[src/rtl/dcache_axi_master.sv]
`default_nettype none
// +----------------------------------------------------------------------------+
// | Module      : dcache_axi_master                                            |
// | Description : Dcache-side AXI master. Turns cache line refills into 8-beat |
// |               INCR read bursts and dirty-line writebacks into 8-beat INCR  |
// |               write bursts through a one-line write buffer. A same-line    |
// |               hazard check holds a refill back until a buffered writeback  |
// |               to that line has completed.                                  |
// |               Optional feature macro: DCACHE_UNCACHED_EN (single-word      |
// |               uncached reads/writes).                                      |
// | Revision    : 1.0 - initial release                                        |
// +----------------------------------------------------------------------------+

`ifndef DCACHE_RID
`define DCACHE_RID 4'd0
`endif

module dcache_axi_master #(
    parameter int         LINE_WORDS = 8,
    parameter logic [3:0] AXI_ID     = `DCACHE_RID
) (
    input  logic                      clk,
    input  logic                      rst,
    // cache read side
    input  logic                      rd_req,
    input  logic [31:0]               rd_addr,
    input  logic                      rd_uncached,
    output logic                      rd_rdy,
    output logic                      ret_valid,
    output logic [31:0]               ret_data,
    output logic                      ret_last,
    // cache write side
    input  logic                      wr_req,
    input  logic [31:0]               wr_addr,
    input  logic [LINE_WORDS*32-1:0]  wr_data,
    input  logic                      wr_uncached,
    input  logic [3:0]                wr_strb,
    output logic                      wr_rdy,
    output logic                      wr_done,
    // AXI read address channel
    output logic [3:0]                arid,
    output logic [31:0]               araddr,
    output logic [3:0]                arlen,
    output logic [2:0]                arsize,
    output logic [1:0]                arburst,
    output logic [1:0]                arlock,
    output logic [3:0]                arcache,
    output logic [2:0]                arprot,
    output logic                      arvalid,
    input  logic                      arready,
    // AXI read data channel
    input  logic [3:0]                rid,
    input  logic [31:0]               rdata,
    input  logic [1:0]                rresp,
    input  logic                      rlast,
    input  logic                      rvalid,
    output logic                      rready,
    // AXI write address channel
    output logic [3:0]                awid,
    output logic [31:0]               awaddr,
    output logic [3:0]                awlen,
    output logic [2:0]                awsize,
    output logic [1:0]                awburst,
    output logic [1:0]                awlock,
    output logic [3:0]                awcache,
    output logic [2:0]                awprot,
    output logic                      awvalid,
    input  logic                      awready,
    // AXI write data channel
    output logic [3:0]                wid,
    output logic [31:0]               wdata,
    output logic [3:0]                wstrb,
    output logic                      wlast,
    output logic                      wvalid,
    input  logic                      wready,
    // AXI write response channel
    input  logic [3:0]                bid,
    input  logic [1:0]                bresp,
    input  logic                      bvalid,
    output logic                      bready
);

    localparam logic [1:0] R_IDLE = 2'd0;
    localparam logic [1:0] R_AR   = 2'd1;
    localparam logic [1:0] R_DATA = 2'd2;

    localparam logic [1:0] W_IDLE = 2'd0;
    localparam logic [1:0] W_AW   = 2'd1;
    localparam logic [1:0] W_DATA = 2'd2;
    localparam logic [1:0] W_B    = 2'd3;

    localparam logic [3:0] c_BURST_LEN = 4'(LINE_WORDS - 1);
    localparam logic [2:0] c_LAST_BEAT = 3'(LINE_WORDS - 1);

    logic [1:0]              r_rd_state;
    logic [1:0]              w_rd_state_nxt;
    logic [26:0]             r_rd_line;

    logic [1:0]              r_wr_state;
    logic [1:0]              w_wr_state_nxt;
    logic [26:0]             r_wbuf_line;
    logic [LINE_WORDS*32-1:0] r_wbuf;
    logic                    r_wbuf_valid;
    logic [2:0]              r_cnt;

    logic                    w_wr_accept;
    logic                    w_rd_accept;
    logic                    w_hazard;
    logic                    w_wlast;
    logic                    w_unused;

    // A refill must not overtake a writeback to the same line, whether that
    // writeback is already buffered or is being captured this very cycle.
    assign w_wr_accept = wr_req & (r_wr_state == W_IDLE);
    assign w_hazard    = (r_wbuf_valid & (rd_addr[31:5] == r_wbuf_line)) |
                         (w_wr_accept  & (rd_addr[31:5] == wr_addr[31:5]));
    assign rd_rdy      = (r_rd_state == R_IDLE) & ~w_hazard;
    assign w_rd_accept = rd_req & rd_rdy;
    assign wr_rdy      = (r_wr_state == W_IDLE);

    // Read FSM next-state decode.
    always_comb begin
        w_rd_state_nxt = r_rd_state;
        case (r_rd_state)
            R_IDLE:  if (w_rd_accept)      w_rd_state_nxt = R_AR;
            R_AR:    if (arready)          w_rd_state_nxt = R_DATA;
            R_DATA:  if (rvalid & rlast)   w_rd_state_nxt = R_IDLE;
            default:                       w_rd_state_nxt = R_IDLE;
        endcase
    end

    // Read FSM state and latched refill line address.
    always_ff @(posedge clk or posedge rst) begin
        if (rst) begin
            r_rd_state <= R_IDLE;
            r_rd_line  <= '0;
        end else begin
            r_rd_state <= w_rd_state_nxt;
            if (w_rd_accept) r_rd_line <= rd_addr[31:5];
        end
    end

    assign arvalid   = (r_rd_state == R_AR);
    assign rready    = (r_rd_state == R_DATA);
    assign ret_valid = rvalid & rready;
    assign ret_data  = rdata;
    assign ret_last  = rlast;

    assign arid    = AXI_ID;
    assign arsize  = 3'd2;
    assign arburst = 2'b01;
    assign arlock  = 2'b00;
    assign arcache = 4'd0;
    assign arprot  = 3'd0;

    // Write FSM next-state decode.
    always_comb begin
        w_wr_state_nxt = r_wr_state;
        case (r_wr_state)
            W_IDLE:  if (w_wr_accept)      w_wr_state_nxt = W_AW;
            W_AW:    if (awready)          w_wr_state_nxt = W_DATA;
            W_DATA:  if (wready & w_wlast) w_wr_state_nxt = W_B;
            W_B:     if (bvalid)           w_wr_state_nxt = W_IDLE;
            default:                       w_wr_state_nxt = W_IDLE;
        endcase
    end

    // Write FSM state, line buffer capture and beat counter.
    always_ff @(posedge clk or posedge rst) begin
        if (rst) begin
            r_wr_state   <= W_IDLE;
            r_wbuf_line  <= '0;
            r_wbuf       <= '0;
            r_wbuf_valid <= 1'b0;
            r_cnt        <= '0;
        end else begin
            r_wr_state <= w_wr_state_nxt;
            if (w_wr_accept) begin
                r_wbuf_line  <= wr_addr[31:5];
                r_wbuf       <= wr_data;
                r_wbuf_valid <= 1'b1;
                r_cnt        <= '0;
            end else begin
                if (wvalid & wready)               r_cnt        <= r_cnt + 3'd1;
                if ((r_wr_state == W_B) & bvalid)  r_wbuf_valid <= 1'b0;
            end
        end
    end

    assign awvalid = (r_wr_state == W_AW);
    assign wvalid  = (r_wr_state == W_DATA);
    assign bready  = (r_wr_state == W_B);
    assign wr_done = (r_wr_state == W_B) & bvalid;
    assign wdata   = r_wbuf[{r_cnt, 5'b0} +: 32];
    assign wlast   = w_wlast;

    assign awid    = AXI_ID;
    assign wid     = AXI_ID;
    assign awsize  = 3'd2;
    assign awburst = 2'b01;
    assign awlock  = 2'b00;
    assign awcache = 4'd0;
    assign awprot  = 3'd0;

`ifdef DCACHE_UNCACHED_EN
    logic       r_rd_unc;
    logic [4:0] r_rd_lo;
    logic       r_wr_unc;
    logic [4:0] r_wr_lo;
    logic [3:0] r_wr_strb;

    // Capture the single-word qualifiers alongside each accepted request.
    always_ff @(posedge clk or posedge rst) begin
        if (rst) begin
            r_rd_unc  <= 1'b0;
            r_rd_lo   <= '0;
            r_wr_unc  <= 1'b0;
            r_wr_lo   <= '0;
            r_wr_strb <= '0;
        end else begin
            if (w_rd_accept) begin
                r_rd_unc <= rd_uncached;
                r_rd_lo  <= rd_addr[4:0];
            end
            if (w_wr_accept) begin
                r_wr_unc  <= wr_uncached;
                r_wr_lo   <= wr_addr[4:0];
                r_wr_strb <= wr_strb;
            end
        end
    end

    assign araddr  = r_rd_unc ? {r_rd_line, r_rd_lo} : {r_rd_line, 5'b0};
    assign arlen   = r_rd_unc ? 4'd0 : c_BURST_LEN;
    assign awaddr  = r_wr_unc ? {r_wbuf_line, r_wr_lo} : {r_wbuf_line, 5'b0};
    assign awlen   = r_wr_unc ? 4'd0 : c_BURST_LEN;
    assign wstrb   = r_wr_unc ? r_wr_strb : 4'hF;
    assign w_wlast = r_wr_unc | (r_cnt == c_LAST_BEAT);
    assign w_unused = &{1'b0, rid, rresp, bid, bresp};
`else
    assign araddr  = {r_rd_line, 5'b0};
    assign arlen   = c_BURST_LEN;
    assign awaddr  = {r_wbuf_line, 5'b0};
    assign awlen   = c_BURST_LEN;
    assign wstrb   = 4'hF;
    assign w_wlast = (r_cnt == c_LAST_BEAT);
    // Responses and single-word qualifiers carry no meaning in this build.
    assign w_unused = &{1'b0, rd_addr[4:0], wr_addr[4:0], rd_uncached,
                        wr_uncached, wr_strb, rid, rresp, bid, bresp};
`endif

endmodule

`default_nettype wire

[config.mk]
export PLATFORM = ihp-sg13g2
export DESIGN_NAME = dcache_axi_master
export DESIGN_NICKNAME = d
export VERILOG_FILES = /design/src/rtl/dcache_axi_master.sv
export SDC_FILE = /design/constraint.sdc
export NUM_CORES = 1
export LEC_CHECK = 0
export ABC_AREA = 1
export BUFFER_PORTS_ARGS = -buffer_cell sg13g2_buf_4
export CORE_MARGIN = 20
export CORE_UTILIZATION = 47
export DETAILED_ROUTE_END_ITERATION = 10
export PLACE_DENSITY = 0.75
export SLEW_MARGIN = 10
export SYNTH_ARGS = -nofsm -noshare
export SYNTH_HDL_FRONTEND = slang
export SYNTH_SLANG_ARGS = --single-unit
[constraint.sdc]
create_clock -name clk -period 7.94 [get_ports clk]
set_input_delay 1.191 -clock clk [delete_from_list [all_inputs] [get_ports clk]]
set_output_delay 1.191 -clock clk [all_outputs]
set_load 0.1 [all_outputs]
==> results.md, run 1 <==
Detailed routing:
- The final layout contains routed wiring with a total length of between 70000 and 80000 um.
- For this block, wires on Metal2 add up to 39800 um.
- For this block, the initial DRC count from the detailed router was between 800 and 900.
- The total vias in the final route is 13400.
- After detailed routing, the number of remaining DRC violations is 0.
- Detailed routing placed a total of 3020 um of wire on Metal4.
- The post-detailed-route count of antenna-violating nets is 0.
- The iteration count of the initial detailed-routing pass is 5.
- The topmost layer with routed signal wires is Metal4.
- The Metal3 routed wirelength is 32600 um.
- The number of vias per cell is 5.94.
- After detailed routing, the average wire length per cell comes to 33.4 um.

Global routing:
- Summed over all layers, the global routing overflow is 0.
- The number of global-route vias before repair is roughly 14000.
- Entering global routing, the biggest net connects 9 pins.
- The global-route usage over all layers is roughly an eighth.
- The initial antenna violation count is 0.
- The first global-routing pass estimated 107000 um of wire.

Run status:
- The run finished with clean final reports.

Power:
- The largest voltage drop on the vdd net is about 0.0079 V.
- The power density over the cells is about 220 nW/um^2.
- The leakage dissipation is roughly 1700 nW.
- The final total power is 8.02 mW.

Critical path:
- The count of cells along the worst register-to-register path is 11.
- The start of the worst register-to-register path is r_wr_state[1]$_DFFE_PP0P_.
- The worst setup path is launched from a flop.
- The kind of critical path is reg2out.
- The worst setup path is captured at a primary output.
- Data on the critical path arrives at its endpoint at about 2.3 ns.
- The endpoint identified for the worst register-to-register timing path is r_wbuf[13]$_DFFE_PP0P_.
- For flop-to-flop paths, the worst setup slack is around 5.6 ns.
- The critical path required time is 6.75 ns.
- The timing startpoint of the critical path is r_cnt[2]$_DFFE_PP0P_.
- Of all nets on the critical path, the largest fanout is 8.

Cells and area:
- In the layout the commonest cells are sg13g2_buf_4 (416), sg13g2_dfrbpq_1 (318), sg13g2_nand2_1 (281).
- The final standard cell utilization of the core is 61.9%.
- For this run, the post-layout net count is 2636.
- The area used by multi-input combinational logic is between 10000 and 15000 um^2.
- Compared with the post-synthesis result, the final layout area differs by 29.0%.
- The fraction of layout instances using a drive strength above 1 is a little over a fifth.
- Fill cells in the final layout number 3000.
- The antenna cell count is 0.
- The library cell used most frequently in the layout, excluding fill and tap cells, is sg13g2_buf_4.
- The number of standard cells in the layout, taps in and fillers out is 2255.
- Summing all non-filler instances in the final layout gives an area of 36900 um^2.
- The sequential cells in the finished layout cover a total of 15600 um^2.

Synthesis:
- The post-synthesis sequential area ratio is 54.4%.
- The post-synthesis cell area is 28600 um^2.
- The main flop type after synthesis is sg13g2_dfrbpq_1.
- The dominant cell type by area after synthesis is sg13g2_dfrbpq_1.
- Averaged over all synthesized cells, the footprint is 16.6 um^2.
- In the post-synthesis netlist, the biggest area contributors are sg13g2_dfrbpq_1 (54%), sg13g2_mux2_1 (9.1%), sg13g2_o21ai_1 (8.4%).
- The number of distinct library cells after synthesis is 29.
- The cell count after synthesis is 1728.
- For this run, the number of Yosys warnings is 1.
- The portion of synthesized cell area occupied by the leading cell type is 54.4%.
- After synthesis the netlist holds a flip-flop and latch count of 318.

Min path:
- The start point of the worst min-delay path is r_rd_line[24]$_DFFE_PP0P_.
- The destination of the worst hold path is r_rd_line[24]$_DFFE_PP0P_.
- The worst hold path stage count is 2.
- The path class of the tightest hold or removal check is reg2reg.

CTS:
- Buffers inserted to repair hold after CTS numbered 0.
- The TritonCTS clock tree is done.
- The number of setup buffers added after CTS is 0.
- The buffer depth of the longest clock path is 3.
- The number of CTS-inserted buffers is a little under 50.
- The root buffer selected by CTS is sg13g2_buf_8.
- CTS built an H-tree with a depth of 3.
- The clock network latency to the later pin of the worst-skew pair is between 0.3 and 0.4 ns.
- The clock edge transition at the registers on the reported setup and hold paths is 0.03 ns.
- The clock sink total is around 320.
- The number of gates resized after cts is 0.

STA:
- The setup total negative slack is 0 ns.
- The relative slew slack is between 80% and 90%.
- The number of pins exceeding their max-slew limit in the final report was 0.
- The setup slack of the critical path after layout is approximately 4.5 ns.
- The clock skew after layout is 0.0115 ns.
- Counting I/O delays and the setup requirement, the final critical path takes 3.45 ns.
- After layout, the worst path uses 43.4% of the clock period.
- The final hold slack is 0.290 ns.
- The number of max-fanout violations in the final report is 0.
- Setup repair after global routing left no endpoint under its margin.
- The peak clock frequency supported by timing is 0.290 GHz.
- The actual transition at the worst max-transition pin is 0.369 ns.
- The number of setup violations in the final report is 0.
- The final number of hold-violating endpoints is 0.

Floorplanning:
- The die span in y is 287 um.
- Measured along the x axis, the die boundary spans 287 um.
- The initial utilization of the core area, before any placement, comes to 48.0%.
- The die covers 82200 um^2.
- The count of pins on the block boundary is 571.
- The total area inside the core boundary comes to 59600 um^2.
- The row count is 64.
- The count of inserted tapcells is 0.

Place:
- The sum of net half-perimeters after detailed placement is 62800 um.
- Buffers placed on the I/O ports in this run total about 420.
- Routability-driven placement finished with a final weighted congestion of 0.586.
- Timing analysis after detailed placement gives a worst setup slack of 4.50 ns.
- The total instance count after detailed placement is 2205.
- In this run the cell area measured after placement is 34900 um^2.

Run:
- Max-cap violations in this run came to 0.
==> flip-flops by register name, summed over array words and instances, names as in the netlist <==
signal        flops
r_rd_state        2
r_cnt             3
r_wr_state        2
r_rd_line        27
r_wbuf_line      27
r_wbuf_valid      1
r_wbuf          256
==> worst max-delay path, cell delays in order, from the launching register on <==
cell and delay, ns:
sg13g2_dfrbpq_1 0.27, sg13g2_buf_1 0.20, sg13g2_buf_1 0.20, sg13g2_buf_1 0.21, sg13g2_buf_1 0.20, sg13g2_buf_1 0.21
sg13g2_a21oi_1 0.11, sg13g2_o21ai_1 0.06, sg13g2_a21oi_1 0.15, sg13g2_nand3b_1 0.17, sg13g2_buf_4 0.18
==> where the power goes <==
| part | total (mW) | internal, mW | switching (mW) |
|---|---|---|---|
| clock | 1.28 | 0.813 | 0.461 |
| combinational | 3.25 | 1.03 | 2.22 |
| sequential | 3.50 | 3.25 | 0.252 |
==> area by class of cell <==
class,instances,area share [%]
Sequential cell,318,42.2
Multi-Input combinational cell,1034,28.2
Timing Repair Buffer,616,20.3
Clock buffer,49,5.49
Inverter,175,2.59
Tie cell,62,1.22
Clock inverter,1,0.0197
==> cells in the mapped netlist (2+ instances only) <==
| library cell | n |
|---|---|
| sg13g2_dfrbpq_1 | 318 |
| sg13g2_nand2_1 | 281 |
| sg13g2_o21ai_1 | 264 |
| sg13g2_inv_1 | 174 |
| sg13g2_mux2_1 | 144 |
| sg13g2_a21oi_1 | 131 |
| sg13g2_buf_1 | 121 |
| sg13g2_buf_2 | 67 |
| sg13g2_nor2_1 | 63 |
| sg13g2_xnor2_1 | 29 |
| sg13g2_nand4_1 | 27 |
| sg13g2_nand3_1 | 24 |
| sg13g2_nand2b_1 | 20 |
| sg13g2_nand3b_1 | 19 |
| sg13g2_nand2_2 | 9 |
| sg13g2_buf_4 | 8 |
| sg13g2_nor3_1 | 6 |
| sg13g2_nor2_2 | 4 |
| sg13g2_buf_8 | 3 |
| sg13g2_nor2b_1 | 3 |
| sg13g2_xor2_1 | 3 |
| sg13g2_a22oi_1 | 2 |
| sg13g2_nor2b_2 | 2 |
==> routing by layer <==
metal	vias to the layer above	global-route usage (%)
Metal5	-	0
Metal4	0	0.636
Metal3	310	17.8
Metal2	6272	29.4
Metal1	6822	-
==> worst max path at each step <==
| stage | end | slack, ns | cells past startpoint |
|---|---|---|---|
| 5_1_grt | wdata[26] | 4.31 | 10 |
| 4_1_cts | wdata[26] | 4.47 | 10 |
| 3_3_place_gp | r_wbuf[39]$_DFFE_PP0P_ | 4.53 | 10 |
| 6_report | wdata[26] | 4.49 | 10 |
| 3_5_place_dp | r_wbuf[7]$_DFFE_PP0P_ | 4.50 | 10 |
| 2_1_floorplan | r_cnt[0]$_DFFE_PP0P_ | 1.18 | 1 |
==> kinds of logic after synthesis <==
kind of cell	after synthesis	synth area share, %
other	2	0.0507
and+or+nand+nor	461	13.0
xor gates and xnor gates	32	1.62
muxes	144	9.13
AOI/OAI and AO/OA	397	12.6
DFF	318	54.4
buffers and inverters	374	9.18
No activity file was read; power rests on OpenSTA's default activity.
==> inputs of run 2 (changes only) <==
- ABC_AREA: 1 -> 0
- CORE_UTILIZATION: 47 -> 46
- PLACE_DENSITY: 0.75 -> 0.78
- clock period: 7.94 -> 2.8 ns (I/O delays scaled with it)
==> run 2 against run 1 <==
  * Cell count down 33%
  * Clock skew down 0.0031 ns
  * Global-route usage down 1.7 points
  * Cell area down 4.5%
==> results.md, run 2 <==
STA:
- The final hold slack is 0.303 ns (was 0.290 ns).
- The number of max-fanout violations in the final report is 0 (unchanged).
- Based on the critical path, the design can be clocked at up to 0.461 GHz.
- The relative slew slack is 87.3% (was 85.3%).
- The clock skew after layout is 0.00841 ns (was 0.0115 ns).
- The number of pins exceeding their max-slew limit in the final report is 0 (unchanged).
- The final number of hold-violating endpoints is 0 (unchanged).
- The setup total negative slack is 0 ns (unchanged).
- Of the available clock period, the critical path in the final layout requires 77.5%.
- The minimum clock period after layout is 2.17 ns.
- The actual transition at the worst max-transition pin was 0.318 ns (was 0.369 ns).
- RSZ-0062 raised after global routing: false (unchanged).
- The number of setup violations in the final report is 0 (unchanged).

Critical path:
- The launching element type of the critical path is a flop (unchanged).
- The nature of the critical path endpoint is a primary output (unchanged).
- The critical path required time is 2.38 ns (was 6.75 ns).
- The kind of critical path is reg2out (unchanged).
- The top fanout value on the critical path is 8 (unchanged).
- The critical path data arrival time is 1.75 ns (was 2.26 ns).

Synthesis:
- The flip-flop and latch count after synthesis is 318 (unchanged).
- Most used standard cells in the synthesized netlist: sg13g2_mux2_1 (342), sg13g2_dfrbpq_1 (318), sg13g2_buf_1 (111) (was sg13g2_dfrbpq_1 (318), sg13g2_nand2_1 (281), sg13g2_o21ai_1 (264)).
- The dominant cell type by area after synthesis is sg13g2_dfrbpq_1 (unchanged).
- The library cell with the highest instance count after synthesis was sg13g2_mux2_1 (was sg13g2_dfrbpq_1).
- The synthesized-area fraction occupied by xor and xnor cells came to 2.91% (was 1.62%).
- The mux cell area share after synthesis is 32.2% (was 9.13%).
- The post-synthesis sequential area ratio is 57.8% (was 54.4%).
- The basic-gate share of the synthesized area counting and, or, nand and nor cells was 1.61% (was 13.0%).
- The portion of synthesized cell area occupied by the leading cell type is 57.8% (was 54.4%).
- The largest family of logic cells by synthesized area was multiplexers (was simple AND/OR/NAND/NOR gates).
- The average cell area after synthesis came to 27.1 um^2 (was 16.6 um^2).
- The share of the synthesized area in compound gates (AO/OA/AOI/OAI) was 0.410% (was 12.6%).
- The cell count after synthesis was 994 (was 1728).
- The main flop type after synthesis is sg13g2_dfrbpq_1 (unchanged).
- The number of distinct library cells after synthesis is 32 (was 29).
- The post-synthesis cell area is 27000 um^2 (was 28600 um^2).
- Ranking of synthesized cells by area: sg13g2_dfrbpq_1 (58%), sg13g2_mux2_1 (23%), sg13g2_mux4_1 (9.2%) (was sg13g2_dfrbpq_1 (54%), sg13g2_mux2_1 (9.1%), sg13g2_o21ai_1 (8.4%)).
- The count of yosys warnings during synthesis came to 1 (unchanged).

Cells and area:
- The most common library cell in the layout ignoring fill and taps is sg13g2_buf_4 (unchanged).
- Commonest cells after routing, fill and taps aside: sg13g2_buf_4 (416), sg13g2_mux2_1 (342), sg13g2_dfrbpq_1 (318) (was sg13g2_buf_4 (416), sg13g2_dfrbpq_1 (318), sg13g2_nand2_1 (281)).
- The fraction of layout instances using a drive strength above 1 was 32.5% (was 21.4%).
- The number of flip-flops under the largest register name was 256 (unchanged).
- Registers with the most flip-flops: r_wbuf x256, r_rd_line x27, r_wbuf_line x27 (unchanged).
- The final standard cell utilization of the core is 61.2% (was 61.9%).
- The total number of nets in the final design is 1891 (was 2636).
- The layout overhead on the synthesized area is 30.7% (was 29.0%).
- The register name with the most flops is r_wbuf (unchanged).
- The antenna cell count is 0 (unchanged).

Power:
- The power density over the cells is 652 nW/um^2 (was 217 nW/um^2).
- The leakage dissipation came to 1740 nW (was 1710 nW).
- The final total power is 23.0 mW (was 8.02 mW).
- The largest voltage drop on the vdd net is 0.00701 V (was 0.00792 V).

Run:
- The max-capacitance violation count is 0 (unchanged).

Run status:
- Status: finished clean (unchanged).

Floorplanning:
- The effective utilization at floorplan is 46.8% (was 48.0%).
- The overall die area was 79600 um^2 (was 82200 um^2).
- The count of inserted tapcells is 0 (unchanged).
- The die span in y is 282 um (was 287 um).
- The count of pins on the block boundary came to 571 (unchanged).
- The row count is 63 (was 64).
- The placeable core region is 57600 um^2 (was 59600 um^2).
- The width of the chip is 282 um (was 287 um).

Global routing:
- The sum of overflow across all layers after global routing is 0 (unchanged).
- The pin count of the biggest net entering global routing was 9 (unchanged).
- The initial antenna violation count came to 0 (unchanged).
- The first-pass GRT wire length is 89000 um (was 107000 um).
- The number of global-route vias before repair is 10500 (was 13800).
- The global-route usage over all layers is 9.98% (was 11.7%).

Place:
- The last weighted congestion value of the routability-driven placer is 0.615 (was 0.586).
- The sum of net half-perimeters after detailed placement is 51600 um (was 62800 um).
- The number of input and output port buffers inserted was 416 (unchanged).

CTS:
- The H-tree level count is 3 (unchanged).
- The setup fix buffers added after clock tree synthesis was 0 (unchanged).
- The clock edge transition at the registers on the reported setup and hold paths is 0.03 ns (about the same).
- The number of gates resized after cts came to 0 (unchanged).
- The clock network latency to the later pin of the worst-skew pair is 0.31 ns (about the same).
- The TritonCTS clock tree was done (unchanged).
- The number of CTS-inserted buffers is 49 (unchanged).
- The buffer depth of the longest clock path is 3 (unchanged).
- The clock sink total is 318 (unchanged).
- The hold buffer count at CTS is 0 (unchanged).
- The root buffer selected by CTS is sg13g2_buf_8 (unchanged).

Detailed routing:
- The DRC violation count after routing is 0 (unchanged).
- The routed wire length is 61700 um (was 75400 um).
- The iteration count of the initial detailed-routing pass is 6 (was 5).
- The total vias in the final route is 9198 (was 13400).
- The number of vias per cell is 6.09 (was 5.94).
- The mean routed wirelength per cell is 40.9 um (was 33.4 um).
- The count of routing violations after the opening detailed-route iteration is 464 (was 883).
- The post-detailed-route count of antenna-violating nets is 0 (unchanged).

Min path:
- The worst min-delay path class is in2reg (was reg2reg).
[run 2: changes by cell type in the layout (fill, tap and decap cells not counted), moves of 22 or more]
cell,delta
sg13g2_nand2_1,-278
sg13g2_buf_1,-77
sg13g2_o21ai_1,-262
sg13g2_mux4_1,+65
sg13g2_mux2_1,+198
sg13g2_inv_1,-166
sg13g2_nor2_1,-61
sg13g2_xnor2_1,+24
sg13g2_a21oi_1,-130
sg13g2_nand3_1,-22
[run 2: critical path: stages (launching register included)]
cell	delay, ns
sg13g2_dfrbpq_1	0.33
sg13g2_buf_2	0.22
sg13g2_buf_1	0.28
sg13g2_mux4_1	0.30
sg13g2_mux2_1	0.15
sg13g2_buf_4	0.15
[run 2: cell type report]
type,instances,area (um^2)
Multi-Input combinational cell,513,10000
Timing Repair Buffer,558,7100
Inverter,9,54.4
Sequential cell,318,15600
Fill cell,2615,22400
Clock inverter,1,7.26
Tie cell,62,450
Clock buffer,49,2030
[run 2: worst paths after layout]
| path | slack [ns] | cells past startpoint | from | end |
|---|---|---|---|---|
| max in group asynchronous | 1.57 | 6 | rst | r_wbuf[191]$_DFFE_PP0P_ |
| setup / recovery | 0.63 | 5 | r_cnt[0]$_DFFE_PP0P_ | wdata[6] |
| hold reg to reg | 0.31 | 2 | r_wbuf_valid$_DFFE_PP0P_ | r_wbuf_valid$_DFFE_PP0P_ |
| hold / removal | 0.30 | 2 | wr_data[0] | r_wbuf[0]$_DFFE_PP0P_ |
| min in group asynchronous | 0.36 | 2 | rst | r_wbuf[103]$_DFFE_PP0P_ |
| setup reg to reg | 1.12 | 7 | r_wr_state[1]$_DFFE_PP0P_ | r_rd_line[16]$_DFFE_PP0P_ |
[run 2: cells by family (layout without fill, tap and decap cells)]
group                     count (synthesis)  after routing
AOI/OAI and AO/OA                        10             10
xor gates and xnor gates                 54             54
buffers and inverters                   161            617
DFF                                     318            318
muxes                                   407            407
other                                     2             62
and+or+nand+nor                          42             42
[run 2: power by group]
group / switching, mW / internal, mW
clock: 1.26 / 2.31
combinational: 5.23 / 4.01
sequential: 0.884 / 9.29
total: 7.37 / 15.6
[run 2: stage by stage]
stage / worst slack, ns / std cells / area (um^2)
2_1_floorplan: 0.371 / 1054 / 27400
3_3_place_gp: 0.884 / 1460 / 33200
3_5_place_dp: 0.843 / 1460 / 33200
4_1_cts: 0.580 / 1510 / 35200
5_1_grt: 0.499 / 1510 / 35200
6_report: 0.631 / 1510 / 35200
[run 2: layer usage]
metal / vias up / global-route usage [%] / part of all wire [%] / routed length [um]
Metal1: 4823 / - / - / -
Metal2: 4269 / 23.9 / 52 / 32000
Metal3: 106 / 16.7 / 47 / 28800
Metal4: 0 / 0.0538 / 1.5 / 928
Metal5: - / 0 / 0 / 0
